`config.mk`:
```
export PLATFORM = ihp-sg13g2
export DESIGN_NAME = pipeline_stall_controller
export DESIGN_NICKNAME = d
export VERILOG_FILES = /design/src/rtl/pipeline_stall_controller.sv
export SDC_FILE = /design/constraint.sdc
export NUM_CORES = 1
export LEC_CHECK = 0
export BUFFER_PORTS_ARGS = -buffer_cell sg13g2_buf_4
export CAP_MARGIN = 15
export CORE_ASPECT_RATIO = 0.8
export CORE_MARGIN = 24
export CORE_UTILIZATION = 48
export CTS_BUF_LIST = sg13g2_buf_2 sg13g2_buf_4 sg13g2_buf_8
export DETAILED_ROUTE_END_ITERATION = 12
export PLACE_DENSITY = 0.76
export SLEW_MARGIN = 20
export SYNTH_ARGS = -nofsm -noshare
export SYNTH_HDL_FRONTEND = slang
export SYNTH_SLANG_ARGS = --single-unit
```
`constraint.sdc`:
```
create_clock -name clk -period 1.1 [get_ports clk]
set_input_delay 0.055 -clock clk [delete_from_list [all_inputs] [get_ports clk]]
set_output_delay 0.055 -clock clk [all_outputs]
set_load 0.05 [all_outputs]
```
`src/rtl/pipeline_stall_controller.sv`:
```
// ---------------------------------------------------------------------------
// pipeline_stall_controller
//
// Purpose:
//   Consumer side of the hazard-detection stall interface. Converts the
//   ID-stage stall request, branch/jump redirect, memory-ready handshakes and
//   the HLT decode into per-cycle write/flush/bubble enables for the PC,
//   IF/ID, ID/EX and later pipeline registers. Also keeps saturating
//   stall/flush event counters and a sticky stall-timeout watchdog.
//
// Parameters:
//   CNT_W        width of stall_count / flush_count
//   STALL_LIMIT  consecutive stall cycles tolerated before stall_timeout sets
//   DRAIN_CYCLES cycles spent retiring the back end after HLT before halting
//
// Ports:
//   clk            in   pipeline clock, rising edge
//   reset          in   asynchronous, active-high reset
//   stall          in   hazard-unit stall request (ID stage)
//   flush_req      in   taken branch / jump resolved in ID
//   i_ready        in   instruction memory returned a fetch this cycle
//   d_req          in   MEM stage has a data access outstanding
//   d_ready        in   data memory completed its access this cycle
//   halt_in        in   HLT decoded in ID
//   pc_write       out  PC register load enable
//   pc_sel         out  1 = load redirect target, 0 = PC+1
//   if_id_write    out  IF/ID register load enable
//   if_id_flush    out  load NOP into IF/ID (meaningful only with if_id_write)
//   id_ex_bubble   out  load all-zero control word into ID/EX
//   pipe_hold      out  freeze ID/EX, EX/MEM, MEM/WB during a memory wait
//   halted         out  processor halted
//   stall_timeout  out  sticky: stall held longer than STALL_LIMIT cycles
//   stall_count    out  saturating count of stall cycles
//   flush_count    out  saturating count of accepted flushes
// ---------------------------------------------------------------------------
module pipeline_stall_controller #(
    parameter int CNT_W        = 16,
    parameter int STALL_LIMIT  = 8,
    parameter int DRAIN_CYCLES = 3
) (
    input  logic             clk,
    input  logic             reset,
    input  logic             stall,
    input  logic             flush_req,
    input  logic             i_ready,
    input  logic             d_req,
    input  logic             d_ready,
    input  logic             halt_in,
    output logic             pc_write,
    output logic             pc_sel,
    output logic             if_id_write,
    output logic             if_id_flush,
    output logic             id_ex_bubble,
    output logic             pipe_hold,
    output logic             halted,
    output logic             stall_timeout,
    output logic [CNT_W-1:0] stall_count,
    output logic [CNT_W-1:0] flush_count
);

    localparam int CONSEC_W = $clog2(STALL_LIMIT + 1);
    localparam int DRAIN_W  = (DRAIN_CYCLES > 1) ? $clog2(DRAIN_CYCLES) : 1;

    typedef enum logic [1:0] {
        ST_RUN,
        ST_MEMWAIT,
        ST_DRAIN,
        ST_HALT
    } state_t;

    state_t               state_q, state_d;
    logic [DRAIN_W-1:0]   drain_cnt_q, drain_cnt_d;
    logic [CNT_W-1:0]     stall_cnt_q, stall_cnt_d;
    logic [CNT_W-1:0]     flush_cnt_q, flush_cnt_d;
    logic [CONSEC_W-1:0]  consec_q, consec_d;
    logic                 timeout_q, timeout_d;

    logic                 run_rules;
    logic                 stall_hit;
    logic                 flush_hit;

    // State register and all counters. Reset returns every flop to its idle
    // value immediately, so an interrupted memory wait or drain leaves nothing
    // behind.
    always_ff @(posedge clk or posedge reset) begin
        if (reset) begin
            state_q     <= ST_RUN;
            drain_cnt_q <= '0;
            stall_cnt_q <= '0;
            flush_cnt_q <= '0;
            consec_q    <= '0;
            timeout_q   <= 1'b0;
        end else begin
            state_q     <= state_d;
            drain_cnt_q <= drain_cnt_d;
            stall_cnt_q <= stall_cnt_d;
            flush_cnt_q <= flush_cnt_d;
            consec_q    <= consec_d;
            timeout_q   <= timeout_d;
        end
    end

    // Next state and enables. Outputs respond in the same cycle as the
    // inputs. The memory wait outranks everything so no instruction is lost
    // while data memory is busy. A MEMWAIT cycle in which d_ready arrives is
    // handled exactly like a RUN cycle, including a possible move to DRAIN.
    always_comb begin
        state_d      = state_q;
        drain_cnt_d  = drain_cnt_q;
        pc_write     = 1'b0;
        pc_sel       = 1'b0;
        if_id_write  = 1'b0;
        if_id_flush  = 1'b0;
        id_ex_bubble = 1'b0;
        pipe_hold    = 1'b0;
        halted       = 1'b0;
        run_rules    = 1'b0;
        stall_hit    = 1'b0;
        flush_hit    = 1'b0;

        case (state_q)
            ST_RUN: begin
                if (d_req && !d_ready) begin
                    pipe_hold = 1'b1;
                    state_d   = ST_MEMWAIT;
                end else begin
                    run_rules = 1'b1;
                end
            end
            ST_MEMWAIT: begin
                if (!d_ready) begin
                    pipe_hold = 1'b1;
                end else begin
                    run_rules = 1'b1;
                    state_d   = ST_RUN;
                end
            end
            ST_DRAIN: begin
                // A pending data access pauses the drain count.
                if (d_req && !d_ready) begin
                    pipe_hold = 1'b1;
                end else begin
                    id_ex_bubble = 1'b1;
                    if (drain_cnt_q == DRAIN_W'(DRAIN_CYCLES - 1)) begin
                        state_d     = ST_HALT;
                        drain_cnt_d = '0;
                    end else begin
                        drain_cnt_d = drain_cnt_q + 1'b1;
                    end
                end
            end
            ST_HALT: begin
                id_ex_bubble = 1'b1;
                halted       = 1'b1;
            end
            default: begin
                state_d = ST_RUN;
            end
        endcase

        // A stall holds a branch until its operands are ready, and a flush
        // squashes the HLT on the wrong path, hence this ordering.
        if (run_rules) begin
            if (stall) begin
                id_ex_bubble = 1'b1;
                stall_hit    = 1'b1;
            end else if (flush_req) begin
                pc_write    = 1'b1;
                pc_sel      = 1'b1;
                if_id_write = 1'b1;
                if_id_flush = 1'b1;
                flush_hit   = 1'b1;
            end else if (halt_in) begin
                state_d     = ST_DRAIN;
                drain_cnt_d = '0;
            end else if (!i_ready) begin
                if_id_write = 1'b1;
                if_id_flush = 1'b1;
            end else begin
                pc_write    = 1'b1;
                if_id_write = 1'b1;
            end
        end

        // While reset is held the front end is kept empty regardless of state.
        if (reset) begin
            pc_write     = 1'b0;
            pc_sel       = 1'b0;
            if_id_write  = 1'b0;
            if_id_flush  = 1'b1;
            id_ex_bubble = 1'b1;
            pipe_hold    = 1'b0;
            halted       = 1'b0;
        end
    end

    // Event counters saturate at all-ones. The watchdog run length clears on
    // any cycle without an applied stall; the sticky flag sets on the stall
    // cycle that would push the run past STALL_LIMIT.
    always_comb begin
        stall_cnt_d = stall_cnt_q;
        flush_cnt_d = flush_cnt_q;
        consec_d    = '0;
        timeout_d   = timeout_q;

        if (stall_hit) begin
            if (stall_cnt_q != '1) begin
                stall_cnt_d = stall_cnt_q + 1'b1;
            end
            if (consec_q == CONSEC_W'(STALL_LIMIT)) begin
                timeout_d = 1'b1;
                consec_d  = consec_q;
            end else begin
                consec_d = consec_q + 1'b1;
            end
        end

        if (flush_hit && (flush_cnt_q != '1)) begin
            flush_cnt_d = flush_cnt_q + 1'b1;
        end
    end

    assign stall_timeout = timeout_q;
    assign stall_count   = stall_cnt_q;
    assign flush_count   = flush_cnt_q;

endmodule
```
==> key figures, run 1 <==
Detailed routing
  – Via count: 1,833
  – Antenna Violating Nets Remaining: 0
  – DRC: 0
  – Drt first pass iters: 4
  – Routed wire length: 7630 um
  – Drt wl/cell: 23.2 um
  – Via count normalized by instance count: 5.57
  – DRT iter0 DRCs: 64

Floorplanning
  – Core ar.: 7370 um2
  – DIE WIDTH: 146 um
  – Initial Util: 49.9%
  – I/O pin cnt: 48
  – Row count: 20
  – Die span in y: 126 um
  – Die area: 18,400 um2
  – Tap cell count: 0

Yosys
  – Xor-xnor portion of the synthesized cell area: 5.13%
  – Post-Syn Area: 3680 um2
  – Top post-synthesis cells by area: dfrbpq_1 55%, mux2_1 3.9%, xnor2_1 3.9%
  – Area share of the largest cell type after synthesis: 54.6%
  – Largest family of logic cells by synthesized area: simple AND/OR/NAND/NOR gates
  – Simple-gate portion of the synthesized area: 25.2%
  – Post-Synthesis Cells: 208
  – Synth unique cells: 29
  – Sequential share of the synthesized area: 54.6%
  – Post-synth top cells: 41 x dfrbpq_1, 17 x nand2_1, 15 x a21oi_1
  – #FFs+latches synth: 41
  – Most frequent cell after synthesis: dfrbpq_1
  – Synthesized area per cell: 17.7 um2
  – Area leader, netlist: dfrbpq_1
  – Post-synthesis mux area share: 4.49%
  – YS warnings: 1
  – Synth Net Count: 216
  – Ys flop type: dfrbpq_1
  – Compound-cell area share of the yosys netlist: 8.64%

Power
  – Clk network pwr share: 15.3%
  – Comb pwr share: 28.0%
  – Peak supply drop: 7.06 mV
  – Sequential share of power: 56.7%
  – LEAKAGE: 176 nW
  – Net switching fraction of the power: 27.0%
  – P_int: 3.16 mW
  – Switch Pwr: 1.17 mW
  – Total power per unit cell area: 834 nW/um2

STA
  – Worst Setup Slack, final: -47.6 ps
  – Tcrit/Tclk final: 104%
  – Max Fclk: 0.871 GHz
  – Worst-margin pin slew: 319 ps
  – Slew headroom: 87.3%
  – Max-fanout violation count: 0
  – Min Hold Slack: 56.3 ps
  – Slew Limit Fails: 0
  – Final hold vios: 0
  – Final Skew: 7.44 ps
  – Final setup vio count: 10
  – Tmin final: 1150 ps
  – RSZ-0062 raised after global routing: yes
  – Setup TNS: -194 ps

Clock tree
  – H-tree levels: 3
  – Clock Path Buffers: 2
  – CTS sink count: 41
  – Num CTS Buffers: 9
  – Root Driver: buf_4
  – CTS tree: built
  – Worst-path clk slew: 40 ps
  – Clock latency on the worst-skew pair: 230 ps

Placed design
  – Routability Congestion: 0.493
  – Placed cell count: 295
  – Port Buffers: 47
  – Detailed Place HPWL: 5830 um

Worst hold path
  – Hold crit path type: input port to flip-flop
  – Hold Path Depth: 3

Layout
  – Fill cell count: 345
  – Ant diodes: 0
  – Footprint of the multi-input gates: 1710 um2
  – Fin cells: 329
  – Share of layout cells above drive strength 1: 37.7%
  – Post-layout nets: 332
  – Reg area: 2060 um2
  – Fin util: 70.6%
  – Area delta synth->final: 41.5%

Setup path
  – Worst setup path category: flip-flop to flip-flop
  – WP data arrival: 1260 ps
  – Setup crit end kind: flip-flop
  – R2R depth: 7
  – Startpoint type of the worst setup path: flip-flop
  – CP max FO: 7
  – Crit path required time: 1210 ps

GRT
  – GRT Max-Usage Layer: Metal2
  – Metal2 global-route usage: 14.7%
  – Metal4 Usage GRT: 0%
  – GR Overflow Total: 0
  – Vias in the first global route: 1,850
  – Antenna violations before repair: 0
  – Global Route Usage Sum: 5.59%
  – First-pass GRT wire length: 11,700 um
  – Largest net degree at the start of global routing: 9
  – Metal3 usage: 8.50%

Flow run
  – # Max-Cap Violations: 0

Status
  – Status: finished with violations
  – Failing checks: setup timing
==> final cells by class <==
cell class                 count  area share (%)
clock buffer                   9            2.51
clock inverter                 7           0.733
multi-input combinational    155            32.8
timing repair buffer         107            23.1
sequential                    41            39.7
inverter                      10            1.12
==> routing by layer <==
| layer | share of wire, % | vias to the layer above | wire length, um |
|---|---|---|---|
| Metal3 | 41 | 22 | 3110 |
| Metal1 | - | 996 | - |
| Metal4 | 1.5 | 0 | 113 |
| Metal2 | 58 | 815 | 4400 |
| Metal5 | 0 | - | 0 |
==> state kept, by name (all words and copies together), names as in the netlist <==
register       flops
consec_q           4
drain_cnt_q        2
flush_count       16
stall_count       16
stall_timeout      1
state_q            2
==> power by group through the flow <==
| stage | clock network (mW) | logic (mW) | registers (mW) |
|---|---|---|---|
| final | 0.664 | 1.21 | 2.46 |
| after global routing | 0.743 | 1.31 | 2.47 |
| after global placement | 0 | 1.11 | 2.47 |
| after CTS | 0.675 | 1.14 | 2.46 |
| after floorplan | 0 | 0.335 | 2.81 |
| after detailed placement | 0 | 1.12 | 2.48 |
==> layout by cell type (no fill, tap or decap), types with 2 or more instances in the layout <==
cell,count
inv_1,15
nor2_1,11
nand2b_1,6
buf_8,4
xnor2_1,10
nand3_1,10
a21oi_2,2
o21ai_1,9
buf_2,10
dfrbpq_1,10
xor2_1,3
nor2_2,3
nand4_1,9
and2_1,7
and3_1,2
buf_4,55
a21o_1,7
nor3_2,12
nor2b_1,7
inv_2,2
buf_1,46
nand3b_1,2
a21oi_1,13
mux2_1,8
nor3_1,3
dfrbpq_2,31
or2_1,5
nand2_1,17
==> kinds of logic after synthesis <==
group	Yosys count
compound gates	32
xor+xnor	13
buf+inv	12
flops	41
mux	9
simple gates	101
==> stage by stage <==
| step | area [um2] | power (mW) | setup WS (ps) |
|---|---|---|---|
| finish | 5200 | 4.33 | -47.6 |
| global route | 5200 | 4.53 | -108 |
| detailed placement | 4740 | 3.60 | 0.192 |
| global placement | 4740 | 3.58 | 31.7 |
| floorplan | 3760 | 3.15 | -97.4 |
| CTS | 4960 | 4.27 | -38.8 |
==> critical path, stage by stage (launching register included) <==
cell and delay [ps]:
dfrbpq_2 190, or2_1 110, buf_1 70, a21o_1 150, buf_8 100, nor3_2 140
nor2b_2 160, a21o_1 120
==> worst paths after layout <==
check / from / slack (ps) / to
min in group asynchronous: reset / 80 / flush_count[15]$_DFFE_PP0P_
worst min-delay path: d_req / 60 / state_q[0]$_DFF_PP0_
worst max-delay path: state_q[0]$_DFF_PP0_ / -50 / stall_count[15]$_DFFE_PP0P_
worst min register to register: stall_timeout$_DFFE_PP0P_ / 290 / stall_timeout$_DFFE_PP0P_
worst max register to register: state_q[0]$_DFF_PP0_ / -50 / stall_count[15]$_DFFE_PP0P_
max in group asynchronous: reset / 640 / flush_count[8]$_DFFE_PP0P_
==> repair_timing <==
item	4_1_cts	5_1_grt
endpoints found under the hold margin	1	0
setup buffers	4	13
hold buffers	1	0
endpoints found under the setup margin	4	33
resized for setup	3	27
pin swaps	4	21
Power figures use the tool's default switching activity.
==> run 2, diff against run 1 <==
Settings changed: BUFFER_PORTS_ARGS -buffer_cell sg13g2_buf_4 to -buffer_cell sg13g2_buf_2, TNS_END_PERCENT from default to 100.
==> run 2 against run 1 <==
Against the previous run:
- the run still ends with setup timing unresolved
- sequential share of layout area increased by 2.8 points
- via count decreased by 3.3%
- setup slack got worse by 9.6 ps
- global-route usage fell by 0.34 points
- hold slack improved by 24 ps
- total power fell by 4.0%
- clock power decreased by 2%
- die area unchanged
- clock skew fell by 2.8 ps
- non-clock buffer count is 7 lower
- critical path type unchanged
- largest power group unchanged
==> key figures, run 2 (synthesis results as in run 1) <==
Status
  – Status: finished with violations (unchanged)
  – Failing checks: setup timing (unchanged)

Layout
  – Footprint of the multi-input gates: 1700 um2 (was 1710 um2)
  – Post-layout nets: 325 (was 332)
  – Fill cell count: 367 (was 345)
  – Fin util: 65.9% (was 70.6%)
  – Ant diodes: 0 (unchanged)
  – Commonest non-fill, non-tap cells in the layout: 49 x buf_2, 45 x buf_1, 31 x dfrbpq_2 (was 55 x buf_4, 46 x buf_1, 31 x dfrbpq_2)
  – Most common cell after layout, fill and taps aside: buf_2 (was buf_4)
  – Fin cells: 322 (was 329)
  – Share of layout cells above drive strength 1: 36.0% (was 37.7%)
  – Reg area: 2060 um2 (unchanged)
  – Area delta synth->final: 32.1% (was 41.5%)
  – Final Cell Area: 4860 um2 (was 5200 um2)

Worst hold path
  – Worst Hold End: state_q[0]$_DFF_PP0_ (unchanged)
  – Hold_sp: d_req (unchanged)
  – Hold crit path type: input port to flip-flop (unchanged)
  – Hold Path Depth: 3 (unchanged)

Power
  – P_int: 3.04 mW (was 3.16 mW)
  – Peak supply drop: 9.17 mV (was 7.06 mV)
  – Comb pwr share: 25.1% (was 28.0%)
  – Clk network pwr share: 15.6% (was 15.3%)
  – LEAKAGE: 186 nW (was 176 nW)
  – Net switching fraction of the power: 26.9% (was 27.0%)
  – Total power per unit cell area: 857 nW/um2 (was 834 nW/um2)
  – Sequential share of power: 59.2% (was 56.7%)
  – Switch Pwr: 1.12 mW (was 1.17 mW)
  – Total power draw: 4.16 mW (was 4.33 mW)

GRT
  – Global Route Usage Sum: 5.25% (was 5.59%)
  – Vias in the first global route: 1,789 (was 1,850)
  – Antenna violations before repair: 0 (unchanged)
  – First-pass GRT wire length: 10,900 um (was 11,700 um)
  – Largest net degree at the start of global routing: 9 (unchanged)
  – GR Overflow Total: 0 (unchanged)

Setup path
  – Reg2reg start: state_q[0]$_DFF_PP0_ (unchanged)
  – Setup crit end kind: flip-flop (unchanged)
  – Worst setup path category: flip-flop to flip-flop (unchanged)
  – FF-to-FF End: flush_count[9]$_DFFE_PP0P_ (was stall_count[15]$_DFFE_PP0P_)
  – Reg2Reg Setup Slack: -60 ps (was -50 ps)
  – CP max FO: 4 (was 7)
  – R2R depth: 7 (unchanged)
  – Crit path required time: 1210 ps (about the same)
  – Startpoint type of the worst setup path: flip-flop (unchanged)
  – WP data arrival: 1260 ps (about the same)

STA
  – Final hold vios: 0 (unchanged)
  – Final setup vio count: 6 (was 10)
  – Worst-margin pin slew: 229 ps (was 319 ps)
  – Setup TNS: -139 ps (was -194 ps)
  – Slew headroom: 90.9% (was 87.3%)
  – Tcrit/Tclk final: 105% (was 104%)
  – Slew Limit Fails: 0 (unchanged)
  – RSZ-0062 raised after global routing: yes (unchanged)
  – Tmin final: 1160 ps (was 1150 ps)
  – Final Skew: 4.65 ps (was 7.44 ps)
  – Worst Setup Slack, final: -57.3 ps (was -47.6 ps)
  – Max Fclk: 0.864 GHz (was 0.871 GHz)
  – Max-fanout violation count: 0 (unchanged)

Floorplanning
  – Initial Util: 49.9% (unchanged)
  – DIE WIDTH: 146 um (unchanged)
  – Tap cell count: 0 (unchanged)
  – Die area: 18,400 um2 (unchanged)
  – I/O pin cnt: 48 (unchanged)
  – Die span in y: 126 um (unchanged)
  – Row count: 20 (unchanged)
  – Core ar.: 7370 um2 (unchanged)

Clock tree
  – Clock Path Buffers: 2 (unchanged)
  – CTS tree: built (unchanged)
  – Num CTS Buffers: 9 (unchanged)
  – Root Driver: buf_4 (unchanged)
  – H-tree levels: 3 (unchanged)
  – CTS sink count: 41 (unchanged)
  – Worst-path clk slew: 40 ps (about the same)
  – Clock latency on the worst-skew pair: 220 ps (was 230 ps)

Detailed routing
  – Via count normalized by instance count: 5.51 (was 5.57)
  – DRT iter0 DRCs: 60 (was 64)
  – Antenna Violating Nets Remaining: 0 (unchanged)
  – Routed wire length: 7110 um (was 7630 um)
  – DRC: 0 (unchanged)
  – Via count: 1,773 (was 1,833)
  – Drt first pass iters: 4 (unchanged)
  – Drt wl/cell: 22.1 um (was 23.2 um)

Placed design
  – DP Area: 4440 um2 (was 4740 um2)
  – Placed cell count: 289 (was 295)
  – Port Buffers: 47 (unchanged)
  – Detailed Place HPWL: 5650 um (was 5830 um)
  – Routability Congestion: 0.493 (about the same)

Flow run
  – # Max-Cap Violations: 0 (unchanged)
## run 2: cell types whose count changed in the layout (fill, tap and decap cells not counted), moves of 3 or more
cell and delta:
buf_2 +39, buf_4 -42, buf_8 -3, nor3_1 +3
nor3_2 -3
## run 2: metrics by stage
stage | setup WS [ps] | hold WS [ps]
3_3_place_gp | 27.0 | 233
3_5_place_dp | -9.86 | 237
6_report | -57.3 | 80.5
5_1_grt | -88.8 | 87.1
4_1_cts | -49.6 | 63.7
2_1_floorplan | -97.4 | 138
## run 2: cell type report
| class | count | area share (%) |
|---|---|---|
| Clock buffer | 9 | 2.69 |
| Clock inverter | 7 | 0.785 |
| Inverter | 10 | 1.16 |
| Multi-Input combinational cell | 155 | 34.9 |
| Sequential cell | 41 | 42.5 |
| Timing Repair Buffer | 100 | 17.9 |
## run 2: worst max-delay path by stage
stage | startpoint | endpoint | slack [ps] | cells past startpoint
finish | state_q[0]$_DFF_PP0_ | flush_count[9]$_DFFE_PP0P_ | -60 | 7
floorplan | flush_count[8]$_DFFE_PP0P_ | flush_count[14]$_DFFE_PP0P_ | -100 | 5
detailed placement | state_q[1]$_DFF_PP0_ | flush_count[8]$_DFFE_PP0P_ | -10 | 6
global route | state_q[0]$_DFF_PP0_ | flush_count[9]$_DFFE_PP0P_ | -90 | 7
global placement | state_q[0]$_DFF_PP0_ | flush_count[8]$_DFFE_PP0P_ | 30 | 6
CTS | state_q[0]$_DFF_PP0_ | pc_write | -50 | 7
## run 2: metal layers
layer / wire (um) / up-vias / GRT usage (%)
Metal3: 2890 / 16 / 7.66
Metal1: - / 977 / -
Metal2: 4150 / 778 / 14.2
Metal4: 64 / 2 / 0
Metal5: 6 / - / 0
## run 2: power by group through the flow
stage	Sequential (mW)	Clock [mW]	Combinational [mW]
2_1_floorplan	2.81	0	0.335
3_3_place_gp	2.48	0	0.988
3_5_place_dp	2.49	0	1.01
4_1_cts	2.46	0.672	1.02
5_1_grt	2.48	0.733	1.12
6_report	2.46	0.651	1.04
## run 2: worst max-delay path, stage by stage, from the launching register on
cell      delay, ps
dfrbpq_2        190
or2_1           120
a21o_1          130
buf_1            90
nor4_2          150
buf_1           120
nand3_1          90
mux2_1          150
## run 2: timing repair
item / 4_1_cts / 5_1_grt
setup endpoints to repair: 10 / 30
setup buffers: 3 / 13
hold buffers: 1 / 0
hold endpoints to repair: 1 / 0
resized for setup: 5 / 17
pin swaps: 6 / 11
